==> src/rtl/pattern_loader_pkg.sv <==
// Shared types and constants for the pattern RAM frame loader.
// The state enum is reused by anything that needs to observe loader progress.
package pattern_loader_pkg;

    typedef enum logic [2:0] {
        IDLE,
        ADDR,
        COUNT,
        DATA,
        CHECK
    } state_t;

    localparam logic [7:0] SyncByte = 8'hA5;

endpackage

==> src/rtl/timeout_timer.sv <==
// Idle-gap timer: a down-counter reloaded by restart; expired is asserted while
// enabled and the count has run out. Sized so that expiry is seen Cycles-1 cycles
// after the restart cycle, letting a registered consumer react exactly Cycles later.
module timeout_timer #(
    parameter int unsigned Cycles = 16
) (
    input  logic clk,
    input  logic rst,
    input  logic restart,
    input  logic enable,
    output logic expired
);

    localparam int unsigned CountWidth = (Cycles > 2) ? $clog2(Cycles) : 1;
    localparam logic [CountWidth-1:0] Reload = CountWidth'(Cycles - 2);

    logic [CountWidth-1:0] count;

    always_ff @(posedge clk) begin
        if (rst) begin
            count <= '0;
        end else if (restart) begin
            count <= Reload;
        end else if (enable && (count != '0)) begin
            count <= count - CountWidth'(1);
        end
    end

    assign expired = enable && (count == '0);

endmodule

==> src/rtl/pattern_loader.sv <==
// Byte-stream frame parser writing pattern words into port A of the pattern RAM.
// Frame: SYNC, ADDR, COUNT, COUNT data bytes, CHK (XOR of everything after SYNC).
//
//   state | meaning
//   ------+-----------------------------------------------------------
//   IDLE  | waiting for SYNC; other bytes dropped silently
//   ADDR  | next byte is the start address; seeds the checksum
//   COUNT | next byte is the word count; zero skips straight to CHECK
//   DATA  | each byte writes one word and advances the pointer
//   CHECK | next byte is compared to the running checksum
module pattern_loader
    import pattern_loader_pkg::*;
#(
    parameter int unsigned AddrBusWidth  = 6,
    parameter int unsigned DataBusWidth  = 4,
    parameter int unsigned TimeoutCycles = 1_000_000
) (
    input  logic                    clk,
    input  logic                    rst,
    input  logic [7:0]              rx_data,
    input  logic                    rx_valid,
    output logic [AddrBusWidth-1:0] addr_a,
    output logic                    we_a,
    output logic [DataBusWidth-1:0] w_data_a,
    output logic                    busy,
    output logic                    frame_ok,
    output logic                    frame_err
);

    if (AddrBusWidth > 8 || AddrBusWidth < 1) begin : g_bad_addr_width
        $error("pattern_loader: AddrBusWidth must be 1..8");
    end
    if (DataBusWidth > 8 || DataBusWidth < 1) begin : g_bad_data_width
        $error("pattern_loader: DataBusWidth must be 1..8");
    end
    if (TimeoutCycles < 2) begin : g_bad_timeout
        $error("pattern_loader: TimeoutCycles must be at least 2");
    end

    state_t                  state;
    logic [AddrBusWidth-1:0] wr_ptr;
    logic [7:0]              remaining;
    logic [7:0]              checksum;
    logic                    timer_enable;
    logic                    timer_expired;

    assign timer_enable = (state != IDLE);

    timeout_timer #(
        .Cycles (TimeoutCycles)
    ) u_timeout_timer (
        .clk     (clk),
        .rst     (rst),
        .restart (rx_valid),
        .enable  (timer_enable),
        .expired (timer_expired)
    );

    // An arriving byte always takes priority over a timeout on the same cycle.
    always_ff @(posedge clk) begin
        if (rst) begin
            state     <= IDLE;
            wr_ptr    <= '0;
            remaining <= '0;
            checksum  <= '0;
            addr_a    <= '0;
            we_a      <= 1'b0;
            w_data_a  <= '0;
            busy      <= 1'b0;
            frame_ok  <= 1'b0;
            frame_err <= 1'b0;
        end else begin
            we_a      <= 1'b0;
            frame_ok  <= 1'b0;
            frame_err <= 1'b0;

            if (rx_valid) begin
                case (state)
                    IDLE: begin
                        if (rx_data == SyncByte) begin
                            state <= ADDR;
                            busy  <= 1'b1;
                        end
                    end
                    ADDR: begin
                        wr_ptr   <= rx_data[AddrBusWidth-1:0];
                        checksum <= rx_data;
                        state    <= COUNT;
                    end
                    COUNT: begin
                        remaining <= rx_data;
                        checksum  <= checksum ^ rx_data;
                        state     <= (rx_data == 8'd0) ? CHECK : DATA;
                    end
                    DATA: begin
                        we_a      <= 1'b1;
                        addr_a    <= wr_ptr;
                        w_data_a  <= rx_data[DataBusWidth-1:0];
                        wr_ptr    <= wr_ptr + AddrBusWidth'(1);
                        remaining <= remaining - 8'd1;
                        checksum  <= checksum ^ rx_data;
                        if (remaining == 8'd1) begin
                            state <= CHECK;
                        end
                    end
                    CHECK: begin
                        if (rx_data == checksum) begin
                            frame_ok <= 1'b1;
                        end else begin
                            frame_err <= 1'b1;
                        end
                        state <= IDLE;
                        busy  <= 1'b0;
                    end
                    default: begin
                        state <= IDLE;
                        busy  <= 1'b0;
                    end
                endcase
            end else if (timer_expired) begin
                frame_err <= 1'b1;
                state     <= IDLE;
                busy      <= 1'b0;
            end
        end
    end

endmodule

==> config.mk <==
export PLATFORM = ihp-sg13g2
export DESIGN_NAME = pattern_loader
export DESIGN_NICKNAME = d
export VERILOG_FILES = /design/src/rtl/pattern_loader_pkg.sv /design/src/rtl/timeout_timer.sv /design/src/rtl/pattern_loader.sv
export SDC_FILE = /design/constraint.sdc
export NUM_CORES = 1
export LEC_CHECK = 0
export ABC_AREA = 1
export BUFFER_PORTS_ARGS = -buffer_cell sg13g2_buf_2
export CELL_PAD_IN_SITES_DETAIL_PLACEMENT = 1
export CELL_PAD_IN_SITES_GLOBAL_PLACEMENT = 1
export CORE_MARGIN = 30
export CORE_UTILIZATION = 35
export CTS_CLUSTER_SIZE = 8
export DETAILED_ROUTE_END_ITERATION = 8
export GPL_TIMING_DRIVEN = 0
export PLACE_DENSITY_LB_ADDON = 0.1
export RECOVER_POWER = 50
export SYNTH_ARGS = -nofsm -noshare
export SYNTH_HDL_FRONTEND = slang
export SYNTH_SLANG_ARGS = --single-unit
export TNS_END_PERCENT = 30
==> constraint.sdc <==
create_clock -name clk -period 1.4 [get_ports clk]
set_input_delay 0 -clock clk [delete_from_list [all_inputs] [get_ports clk]]
set_output_delay 0 -clock clk [all_outputs]
set_load 0.005 [all_outputs]
## Word level (Yosys, flattened, before mapping)

Index checks and enable logic that the tools add are counted.

- Latch bits: 0
- ROM bits: 0
- Memories kept: 0
- Register bits after elaboration: 59
- RAM bits: 0
- Output and inout bits: 14

- Magnitude comparators: 0
- Mux-type cells: 21
- $add $sub $neg: 3
- Bitwise gates (word level): 3
- Multipliers: 0
- Equality and inequality tests: 10
- Divide/modulo/power cells: 0
- Reduce and logical (&&, ||, !) cells: 23
- Shift operators: 0

Operators by type and width:

| cell | count |
|---|---|
| $mux W20 | 2 |
| $pmux W8 S2 | 2 |
| $logic_not A20 Y1 | 1 |
| $reduce_bool A20 Y1 | 1 |
| $sub A20 B1 Y20 const B | 1 |
| $mux W3 | 5 |
| $pmux W3 S4 | 1 |
| $pmux W6 S2 | 1 |
| $reduce_bool A2 Y1 | 5 |
| $mux W1 | 9 |
| $eq A8 B1 Y1 const B | 1 |
| $eq A8 B8 Y1 | 1 |
| $eq A8 B8 Y1 const B | 1 |
| $logic_not A8 Y1 | 1 |
| $reduce_and A2 Y1 | 4 |
| $sub A8 B1 Y8 const B | 1 |
| $xor A8 B8 Y8 | 1 |
| $add A6 B1 Y6 const B | 1 |
| $eq A3 B2 Y1 const B | 2 |
| $ne A3 B3 Y1 const B | 2 |
| $reduce_and A3 Y1 | 2 |
| $reduce_or A2 Y1 | 3 |
| $reduce_or A3 Y1 | 2 |
| $eq A3 B1 Y1 const B | 1 |
| other kinds (7) | 9 |

## Longest topological paths before layout

Gate-level depths: netlist of the first run.

- Depth in word-level cells: 4
- Mapped depth: 12

## Cells and area by module

A second synthesis of the first run with hierarchy kept.

- Cell total of the unflattened synthesis: 427
- Area, all modules: 6,038.0 um2

By module, submodules not included:

| module | cells each | area each (um2) | times used |
|---|---|---|---|
| pattern_loader | 298 | 4,116.5 | 1 |
| timeout_timer | 129 | 1,921.4 | 1 |

## Least setup slack after synthesis of the first run

No wires, ideal clock.

- Kind: register to register
- From: reg u_timeout_timer.count[1]
- To: reg u_timeout_timer.count[2]
- Stages on the path, launching flop included: 12
- Slack: 0.216 ns
- Path buffers: 1
- Data arrival time: 1.057 ns
- Setup time: 0.126 ns
- Path through: dfrbpq_1 -> nor2_2 -> nand2_2 -> nor2_2 -> nand2_2 -> nor2b_2 -> nand2_1 -> nand2_2 -> inv_4 -> buf_8 -> a21o_1 -> a21oi_1

- Cells in the longest elaborated chain, start to end: 3

RTL lines:

| what | line | text |
|---|---|---|
| start, declared | timeout_timer.sv:17 | `logic [CountWidth-1:0] count;` |
| start signal, assigned | timeout_timer.sv:23 | `count <= Reload;` |
| start signal, assigned | timeout_timer.sv:25 | `count <= count - CountWidth'(1);` |
| $sub A20 B1 Y20 or $reduce_bool A20 Y1 (tied branches) | timeout_timer.sv:25, timeout_timer.sv:24 |  |
| $mux W20 or $logic_and A1 B1 Y1 (tied branches) | timeout_timer.sv:24 | `end else if (enable && (count != '0)) begin` |
| $mux W20 or $reduce_bool A2 Y1 (tied branches) | -- |  |

Parallel ways exist; a longest one is shown, timed or not. The select of a mux whose other input is x is not followed.
A chain may end at the register's enable or synchronous reset.

## Worst setup path in the final report of the first run

- From: reg u_timeout_timer.count[0]
- To: reg u_timeout_timer.count[12]

- Cells in the longest elaborated chain, start to end: 2

RTL lines:

| what |
|---|
| branches (longest 2 deep; another with $sub A20 B1 Y20) |

Parallel ways; which one is timed is not known.

==> results of run 1 <==
## routing by layer
layer	track usage	wire length, um
Metal3	0.09023	6346
Metal5	0	0
Metal2	0.1141	6570
Metal4	0	123
## stage by stage
stage          cells  instance area (sq um)  total power [mW]  hold slack (ns)
2_1_floorplan    472                   6378             3.572           0.1316
3_3_place_gp     495                   6586             3.872           0.2255
3_5_place_dp     509                   6688             3.936           0.2248
4_1_cts          549                   7336             5.388           0.2609
5_1_grt          560                   7434             5.729           0.2647
6_report         560                   7434             5.417           0.2751
## cells in the mapped netlist (6+ instances only)
cell type  instances  area, sq um
nor2_1            38        275.8
nand2b_1           7        63.50
xor2_1            10        145.2
a22oi_1            9        97.64
nand2_2            6        65.32
dfrbpq_1          59         2890
a21oi_1           53        480.8
nand2_1           49        355.6
o21ai_1           36        326.6
nor4_1            12        130.6
nand3_1           12        108.9
nor3_1            15        136.1
inv_1             58        315.7
buf_1             12        87.09
## final timing paths
kind	depth (start not counted)	slack [ns]	end
max reg2reg	13	0.09	u_timeout_timer.count[12]
min reg2reg	2	0.28	addr_a[1]
min	3	0.28	checksum[4]
max	13	0.09	u_timeout_timer.count[12]
## cell families (layout without fill, tap and decap cells)
group                  Yosys count  after routing  share of synthesized area
XOR/XNOR                        15             15                    0.03655
buffers and inverters           74            162                    0.07859
flip-flops                      59             59                     0.4853
AND/OR/NAND/NOR                160            160                     0.2303
AO/OA/AOI/OAI                  105            105                     0.1681
other                            1             59                   0.001218
## cell type report
| class | count | area share |
|---|---|---|
| inverter | 60 | 0.04515 |
| tie | 59 | 0.05760 |
| multi-input combinational | 280 | 0.3525 |
| clock buffer | 17 | 0.05272 |
| buffer | 14 | 0.01806 |
| sequential | 59 | 0.3891 |
| clock inverter | 5 | 0.003661 |
| timing repair buffer | 66 | 0.08128 |
## power by group through the flow
stage	Sequential, mW	Clock [mW]	Combinational, mW
2_1_floorplan	2.68	0	0.888
3_3_place_gp	2.71	0	1.16
3_5_place_dp	2.71	0	1.22
4_1_cts	2.69	1.42	1.28
5_1_grt	2.72	1.50	1.51
6_report	2.70	1.38	1.34
## repair_timing
item / CTS / global route
hold buffers: 10 / 0
cloned: 0 / 0
hold endpoints to repair: 18 / 0
setup buffers: 8 / 14
resized for setup: 3 / 13
setup endpoints to repair: 28 / 36
pin swaps: 2 / 6
## registers in the layout (all words and copies together) (netlist names)
name / flops
frame_err: 1
state: 3
remaining: 8
wr_ptr: 6
w_data_a: 4
we_a: 1
checksum: 8
u_timeout_timer.count: 20
busy: 1
frame_ok: 1
addr_a: 6
## worst min-delay path, cell delays in order
cell and delay, ns:
dlygate4sd3_1 0.34, buf_1 0.15, nor3_1 0.07
==> impl_metrics.json, run 1 <==
{
  "comb_power_share": 0.248,
  "hold_viol": 0,
  "critical_path_class": "register to register",
  "final_common_cell": "inv_1",
  "start_util": 0.3563,
  "crit_required_ns": 1.60,
  "fill_cells": 1221,
  "p_seq_frac": 0.498,
  "pwr-share-clk": 0.254,
  "hold_class": "input port to register",
  "diodes": 0,
  "first_pass_iters": 4,
  "synthCells": 414,
  "yosys_register_bits": 59,
  "cap_violations": 0,
  "grt_max_degree": 17,
  "ant_nets": 0,
  "syn-mean-instance-area_sq_um": 14.39,
  "status": "complete, but fails checks",
  "cts-root-buf": "buf_4",
  "clock_path_buffers": 2,
  "synthDistinctLibCells": 28,
  "drc": 0,
  "synth_area_sq_um": 5957,
  "post-route-period-util": 0.9325,
  "cts_made_buffers": 17,
  "r2r_start": "u_timeout_timer.count[0]",
  "nets": 568,
  "io_pins": 25,
  "drive_above_1_share": 0.09821,
  "row_count": 34,
  "cp_slowest_cell": "dfrbpq_2",
  "routed_wl_um": 13040,
  "slew_viol_final": 0,
  "path_cells": "nor2_2, nand2_2, nor2_2, nand2_2, nor2b_2, nand2_1, nand2_2, buf_8, buf_4, nor2_2, nand2_2, nand2_1, a21oi_1",
  "violations": "fanout limit",
  "max_freq_mhz": 766.0,
  "worstPathArrival_ns": 1.51,
  "ys.warnings.count": 1,
  "place_congestion": 0.5040,
  "final_util": 0.4446,
  "htreeDepth": 4,
  "grt_pass1_wl_um": 20830,
  "p_sw_mw": 1.417,
  "fin_ws_ns": 0.09444,
  "first_iter_violations": 82,
  "end_kind": "register",
  "ir_worst_vdd_uv": 11560,
  "areaGrowthSynthToFinish_pct": 24.79,
  "cpMostUsedCell": "nand2_2",
  "rsz0062_at_grt": "true",
  "dp_slack_ns": -0.2632,
  "internal-power_mw": 3.999,
  "crit_fanout": 8,
  "grt_pass1_vias": 3286,
  "slew-limit-headroom": 0.8631,
  "synth-main-ff-cell": "dfrbpq_1",
  "finalCriticalPeriod_ns": 1.306,
  "yosysSeqAreaShare": 0.4853,
  "finClkSkew_ns": 0.005891,
  "worst-path-buf-inv": 2,
  "wire_per_inst_um": 23.29,
  "antenna_found_initial": 0,
  "setup.worst_path.start": "u_timeout_timer.count[0]",
  "critical-path-max-stage-delay_ns": 0.19,
  "drv_fanout": 1,
  "cp_top_family": "simple AND/OR/NAND/NOR gates",
  "hpwlAfterDp_um": 9983,
  "tightest_slew_ns": 0.3433,
  "clk_pin_slew_ns": 0.03,
  "regArea_sq_um": 2892,
  "io_buffers": 23,
  "setup_viol": 0,
  "mostFrequentLayoutCells": "inv_1 (62), tiehi (59), dfrbpq_1 (58), buf_1 (55), a21oi_1 (53)",
  "tritoncts": "built",
  "die_w_um": 190.5,
  "power_density_nw_per_um2": 728.7,
  "die_h_um": 190.5,
  "dr_total_vias": 3043,
  "sw_frac_of_total": 0.2616,
  "coreArea_sq_um": 16720,
  "worst_setup_path_start_kind": "register",
  "clk_latency_ns": 0.33,
  "p_leak_nw": 560.0,
  "hp-start": "rst",
  "vias_per_cell": 5.434,
  "die_area_sq_um": 36270,
  "clock_sinks": 59,
  "fin_tns_setup_ns": 0,
  "multiInputGateArea_sq_um": 2620,
  "grt_overflow": 0,
  "grt.total_usage": 0.05053,
  "nWellTaps": 0
}
No activity file was read; power rests on OpenSTA's default activity.
==> inputs of run 2 (changes only) <==
--- a/config.mk
+++ b/config.mk
@@ -7,11 +7,10 @@
 export LEC_CHECK = 0
 export ABC_AREA = 1
-export BUFFER_PORTS_ARGS = -buffer_cell sg13g2_buf_2
 export CELL_PAD_IN_SITES_DETAIL_PLACEMENT = 1
 export CELL_PAD_IN_SITES_GLOBAL_PLACEMENT = 1
-export CORE_MARGIN = 30
 export CORE_UTILIZATION = 35
 export CTS_CLUSTER_SIZE = 8
 export DETAILED_ROUTE_END_ITERATION = 8
+export DONT_BUFFER_PORTS = 1
 export GPL_TIMING_DRIVEN = 0
 export PLACE_DENSITY_LB_ADDON = 0.1
==> constraint.sdc (replaced) <==
create_clock -name clk -period 1.4 [get_ports clk]
set_input_delay 0.21 -clock clk [delete_from_list [all_inputs] [get_ports clk]]
set_output_delay 0.21 -clock clk [all_outputs]
set_load 0.005 [all_outputs]
==> impl_metrics.json, run 2 (same netlist as run 1, synthesis figures left out) <==
{
  "sw_frac_of_total": 0.2616,
  "clock_sinks": 59,
  "top_register": "u_timeout_timer.count",
  "clk_pin_slew_ns": 0.03,
  "diodes": 0,
  "drv_fanout": 1,
  "start_util": 0.3563,
  "final_area_sq_um": 7122,
  "worst_setup_path_start_kind": "register",
  "setup_viol": 0,
  "grt_pass1_vias": 3169,
  "io_pins": 25,
  "fill_cells": 1219,
  "dr_total_vias": 2892,
  "hpwlAfterDp_um": 9520,
  "final_common_cell": "inv_1",
  "max_freq_mhz": 755.0,
  "r2r_start": "u_timeout_timer.count[3]",
  "fin_tns_setup_ns": 0,
  "drive_above_1_share": 0.09542,
  "hp-start": "rx_data[2]",
  "multiInputGateArea_sq_um": 2627,
  "internal-power_mw": 3.993,
  "pwr-share-clk": 0.257,
  "hold_depth": 2,
  "slew-limit-headroom": 0.8700,
  "end_kind": "register",
  "hold_viol": 0,
  "regArea_sq_um": 2894,
  "violations": "fanout limit",
  "crit_required_ns": 1.60,
  "min_to": "checksum[2]",
  "htreeDepth": 4,
  "nets": 532,
  "reg.largest.list": "u_timeout_timer.count: 20 flops, checksum: 8 flops, remaining: 8 flops",
  "nWellTaps": 0,
  "grt_max_degree": 17,
  "grt.total_usage": 0.06495,
  "wire_per_inst_um": 23.69,
  "die_w_um": 165.5,
  "grt_pass1_wl_um": 19690,
  "grt_overflow": 0,
  "largest_reg_flops": 20,
  "hold_class": "input port to register",
  "critical_path_class": "register to register",
  "status": "complete, but fails checks",
  "die_h_um": 165.5,
  "post-route-period-util": 0.9460,
  "io_buffers": 0,
  "place_congestion": 0.4785,
  "cts_made_buffers": 17,
  "clk_latency_ns": 0.33,
  "slew_viol_final": 0,
  "tightest_slew_ns": 0.3261,
  "ir_worst_vdd_uv": 14120,
  "tritoncts": "built",
  "p_leak_nw": 577.5,
  "clock_path_buffers": 2,
  "routed_wl_um": 12420,
  "first_iter_violations": 130,
  "p_sw_mw": 1.415,
  "reg2reg_slack_ns": 0.08,
  "finClkSkew_ns": 0.007261,
  "drc": 0,
  "place_area_sq_um": 6479,
  "ant_nets": 0,
  "p_seq_frac": 0.500,
  "cts-root-buf": "buf_4",
  "worstPathArrival_ns": 1.52,
  "vias_per_cell": 5.519,
  "row_count": 34,
  "die_area_sq_um": 27380,
  "coreArea_sq_um": 16720,
  "reg2reg_to": "u_timeout_timer.count[13]",
  "comb_power_share": 0.244,
  "cap_violations": 0,
  "r2r_cells": 10,
  "crit_fanout": 5,
  "mostFrequentLayoutCells": "inv_1 (62), tiehi (59), dfrbpq_1 (57), a21oi_1 (53), nand2_1 (47)",
  "finalCriticalPeriod_ns": 1.324,
  "power_density_nw_per_um2": 759.5,
  "first_pass_iters": 4,
  "rsz0062_at_grt": "true",
  "areaGrowthSynthToFinish_pct": 19.56,
  "antenna_found_initial": 0
}
[run 2: cell types whose count changed in the layout (fill, tap and decap cells not counted), sizes merged]
cell | before | now
buf | 87 | 57
dlygate4sd3 | 10 | 4
[run 2: power by group through the flow]
stage               Clock [mW]  Combinational [mW]  Sequential, mW
floorplan                    0               0.888            2.68
global placement             0                1.12            2.71
detailed placement           0                1.18            2.72
CTS                       1.43                1.22            2.70
global route              1.51                1.49            2.72
finish                    1.39                1.32            2.70
[run 2: cell type report]
class	count	area share
clock inverter	5	0.003822
inverter	60	0.04713
sequential	59	0.4064
buffer	14	0.01885
timing repair buffer	30	0.03975
tie	59	0.06013
multi-input combinational	280	0.3689
clock buffer	17	0.05503
[run 2: worst max path at each step]
stage	endpoint	from	cells past startpoint
5_1_grt	busy	u_timeout_timer.count[3]	11
4_1_cts	checksum[5]	state[0]	7
6_report	u_timeout_timer.count[13]	u_timeout_timer.count[3]	10
3_5_place_dp	u_timeout_timer.count[12]	u_timeout_timer.count[0]	13
2_1_floorplan	u_timeout_timer.count[2]	u_timeout_timer.count[1]	11
3_3_place_gp	busy	u_timeout_timer.count[0]	10
[run 2: critical path, stage by stage, from the launching register on]
cell	delay, ns
dfrbpq_1	0.21
nor2_2	0.09
nand2_1	0.08
nor2_2	0.09
nand2_2	0.08
buf_1	0.08
buf_1	0.12
nor3_1	0.17
xor2_1	0.15
nand2_1	0.06
a21oi_1	0.07
[run 2: through the flow]
step | utilization | worst slack, ns | std cells | power, mW | hold WS (ns)
after global routing | 0.4260 | -0.05686 | 524 | 5.720 | 0.006031
final | 0.4260 | 0.07554 | 524 | 5.409 | 0.02326
after CTS | 0.4158 | 0.003440 | 514 | 5.347 | 0.007956
after global placement | 0.3815 | -0.07326 | 472 | 3.832 | 0.2905
after detailed placement | 0.3876 | -0.2703 | 486 | 3.900 | 0.2999
after floorplan | - | 0.2164 | 472 | 3.572 | 0.2734
[run 2: routing by layer]
layer	track usage	wire length (um)	up-vias	part of all wire
Metal1	-	-	1585	-
Metal2	0.1483	6199	1292	0.50
Metal3	0.1144	6141	15	0.49
Metal4	0	73	0	0.0059
Metal5	0	0	-	0
[run 2: timing repair]
action	4_1_cts	5_1_grt
setup endpoints to repair	20	27
pin swaps	3	5
hold endpoints to repair	0	4
setup buffers	6	6
hold buffers	0	4
gates resized for setup	3	17
==> inputs of run 3 (changes only) <==
- CELL_PAD_IN_SITES_DETAIL_PLACEMENT: 1 -> not set
- CELL_PAD_IN_SITES_GLOBAL_PLACEMENT: 1 -> not set
- PLACE_DENSITY_LB_ADDON: 0.1 -> not set
- REMOVE_ABC_BUFFERS: not set -> 1
- SKIP_LAST_GASP: not set -> 1
==> impl_metrics.json, run 3 (same netlist as run 1, synthesis figures left out) <==
{
  "reg2reg_to": "state[0]",
  "clock_sinks": 59,
  "tritoncts": "built",
  "drv_fanout": 1,
  "start_util": 0.3563,
  "violations": "fanout limit",
  "final_area_sq_um": 7105,
  "io_pins": 25,
  "path_cells": "inv_1, nand2_2, nor2_2, buf_8, nand2_1, buf_1, buf_2, a21o_1, nand3_1, inv_1, a21oi_1",
  "post-route-period-util": 0.9575,
  "mostFrequentLayoutCells": "inv_1 (62), tiehi (59), dfrbpq_1 (58), a21oi_1 (52), nand2_1 (44)",
  "coreArea_sq_um": 16720,
  "ant_nets": 0,
  "wl_metal2_um": 5785,
  "wire_per_inst_um": 20.70,
  "drc": 0,
  "htreeDepth": 4,
  "place_congestion": 0.4418,
  "cpMostUsedCell": "inv_1",
  "first_pass_iters": 4,
  "worst_setup_path_start_kind": "register",
  "critical-path-max-stage-delay_ns": 0.19,
  "fin_tns_setup_ns": 0,
  "power_density_nw_per_um2": 744.1,
  "hpwlAfterDp_um": 7894,
  "nets": 533,
  "worstPathArrival_ns": 1.53,
  "finClkSkew_ns": 0.005508,
  "status": "complete, but fails checks",
  "crit_required_ns": 1.59,
  "worst-path-buf-inv": 5,
  "ir_worst_vdd_uv": 7534,
  "nWellTaps": 0,
  "routed_wl_um": 10870,
  "largest_reg_flops": 20,
  "drive_above_1_share": 0.08952,
  "routed-wl-metal3_um": 4691,
  "grt_pass1_wl_um": 17490,
  "cts-root-buf": "buf_4",
  "grt.total_usage": 0.05674,
  "die_area_sq_um": 27380,
  "max_freq_mhz": 746.0,
  "clk_latency_ns": 0.33,
  "critical_path_class": "register to register",
  "clock_path_buffers": 2,
  "grt_max_degree": 25,
  "grt_pass1_vias": 2860,
  "reg2reg_slack_ns": 0.06,
  "hold_viol": 0,
  "critPathCapture": "state[0]",
  "diodes": 0,
  "cap_violations": 0,
  "slew-limit-headroom": 0.8655,
  "path_depth": 11,
  "place_area_sq_um": 6396,
  "top_layer": "Metal4",
  "cp_slowest_cell": "dfrbpq_1",
  "r2r_cells": 11,
  "row_count": 34,
  "clk_pin_slew_ns": 0.03,
  "crit_fanout": 8,
  "top_register": "u_timeout_timer.count",
  "cts_made_buffers": 17,
  "final_common_cell": "inv_1",
  "antenna_found_initial": 0,
  "vias_per_cell": 5.533,
  "r2r_start": "state[2]",
  "die_w_um": 165.5,
  "reg.largest.list": "u_timeout_timer.count: 20 flops, checksum: 8 flops, remaining: 8 flops",
  "io_buffers": 0,
  "p_leak_nw": 621.7,
  "dr_total_vias": 2905,
  "areaGrowthSynthToFinish_pct": 19.28,
  "die_h_um": 165.5,
  "tightest_slew_ns": 0.3372,
  "setup_viol": 0,
  "metal4_wirelength_um": 392,
  "setup.worst_path.start": "state[2]",
  "cp_top_family": "buffers and inverters",
  "slew_viol_final": 0,
  "finalCriticalPeriod_ns": 1.340,
  "grt_overflow": 0,
  "end_kind": "register",
  "hold_class": "input port to register",
  "first_iter_violations": 212,
  "rsz0062_at_grt": "true"
}
## run 3: worst min path at each step
stage	startpoint	endpoint	cells after the start
2_1_floorplan	rst	remaining[3]	1
3_3_place_gp	rst	u_timeout_timer.count[1]	1
3_5_place_dp	rst	u_timeout_timer.count[3]	1
4_1_cts	rx_valid	u_timeout_timer.count[3]	2
5_1_grt	rx_data[5]	checksum[5]	2
6_report	rx_valid	u_timeout_timer.count[1]	2
## run 3: cell type report
cell class / instances / area, sq um
fill: 1068 / 9613
sequential: 59 / 2892
multi-input combinational: 280 / 2625
tie: 59 / 428.2
timing repair buffer: 45 / 397.4
clock buffer: 17 / 391.9
inverter: 60 / 342.9
clock inverter: 5 / 27.22
## run 3: what timing repair did
action	CTS	global route
pin swaps	2	9
setup endpoints to repair	26	36
hold buffers	1	2
hold endpoints to repair	24	2
resized for setup	4	18
setup buffers	2	16
## run 3: metrics by stage
step | util | worst slack, ns | hold slack (ns) | std cells | total power [mW]
4_1_cts | 0.4099 | -0.1363 | 0.003374 | 503 | 5.160
3_5_place_dp | 0.3826 | -0.4464 | 0.2936 | 479 | 3.741
2_1_floorplan | - | -0.1247 | 0.2627 | 458 | 3.456
3_3_place_gp | 0.3735 | -0.5794 | 0.2823 | 458 | 3.649
6_report | 0.4250 | 0.05951 | 0.009683 | 525 | 5.287
5_1_grt | 0.4250 | -0.05500 | 0.004843 | 525 | 5.587
## run 3: worst reg2reg max path: stages, from the launching register on
cell and delay [ns]:
dfrbpq_1 0.19, inv_1 0.08, nand2_2 0.09, nor2_2 0.11, buf_8 0.11, nand2_1 0.05
buf_1 0.11, buf_2 0.11, a21o_1 0.14, nand3_1 0.07, inv_1 0.06, a21oi_1 0.08
## run 3: per-layer routing
layer | up-vias | track usage
Metal3 | 64 | 0.09028
Metal1 | 1586 | -
Metal5 | - | 0
Metal4 | 0 | 0
Metal2 | 1255 | 0.1421
## run 3: power by group
group	switching (mW)	internal [mW]
Sequential	0.110	2.58
Combinational	0.743	0.496
Clock	0.484	0.869
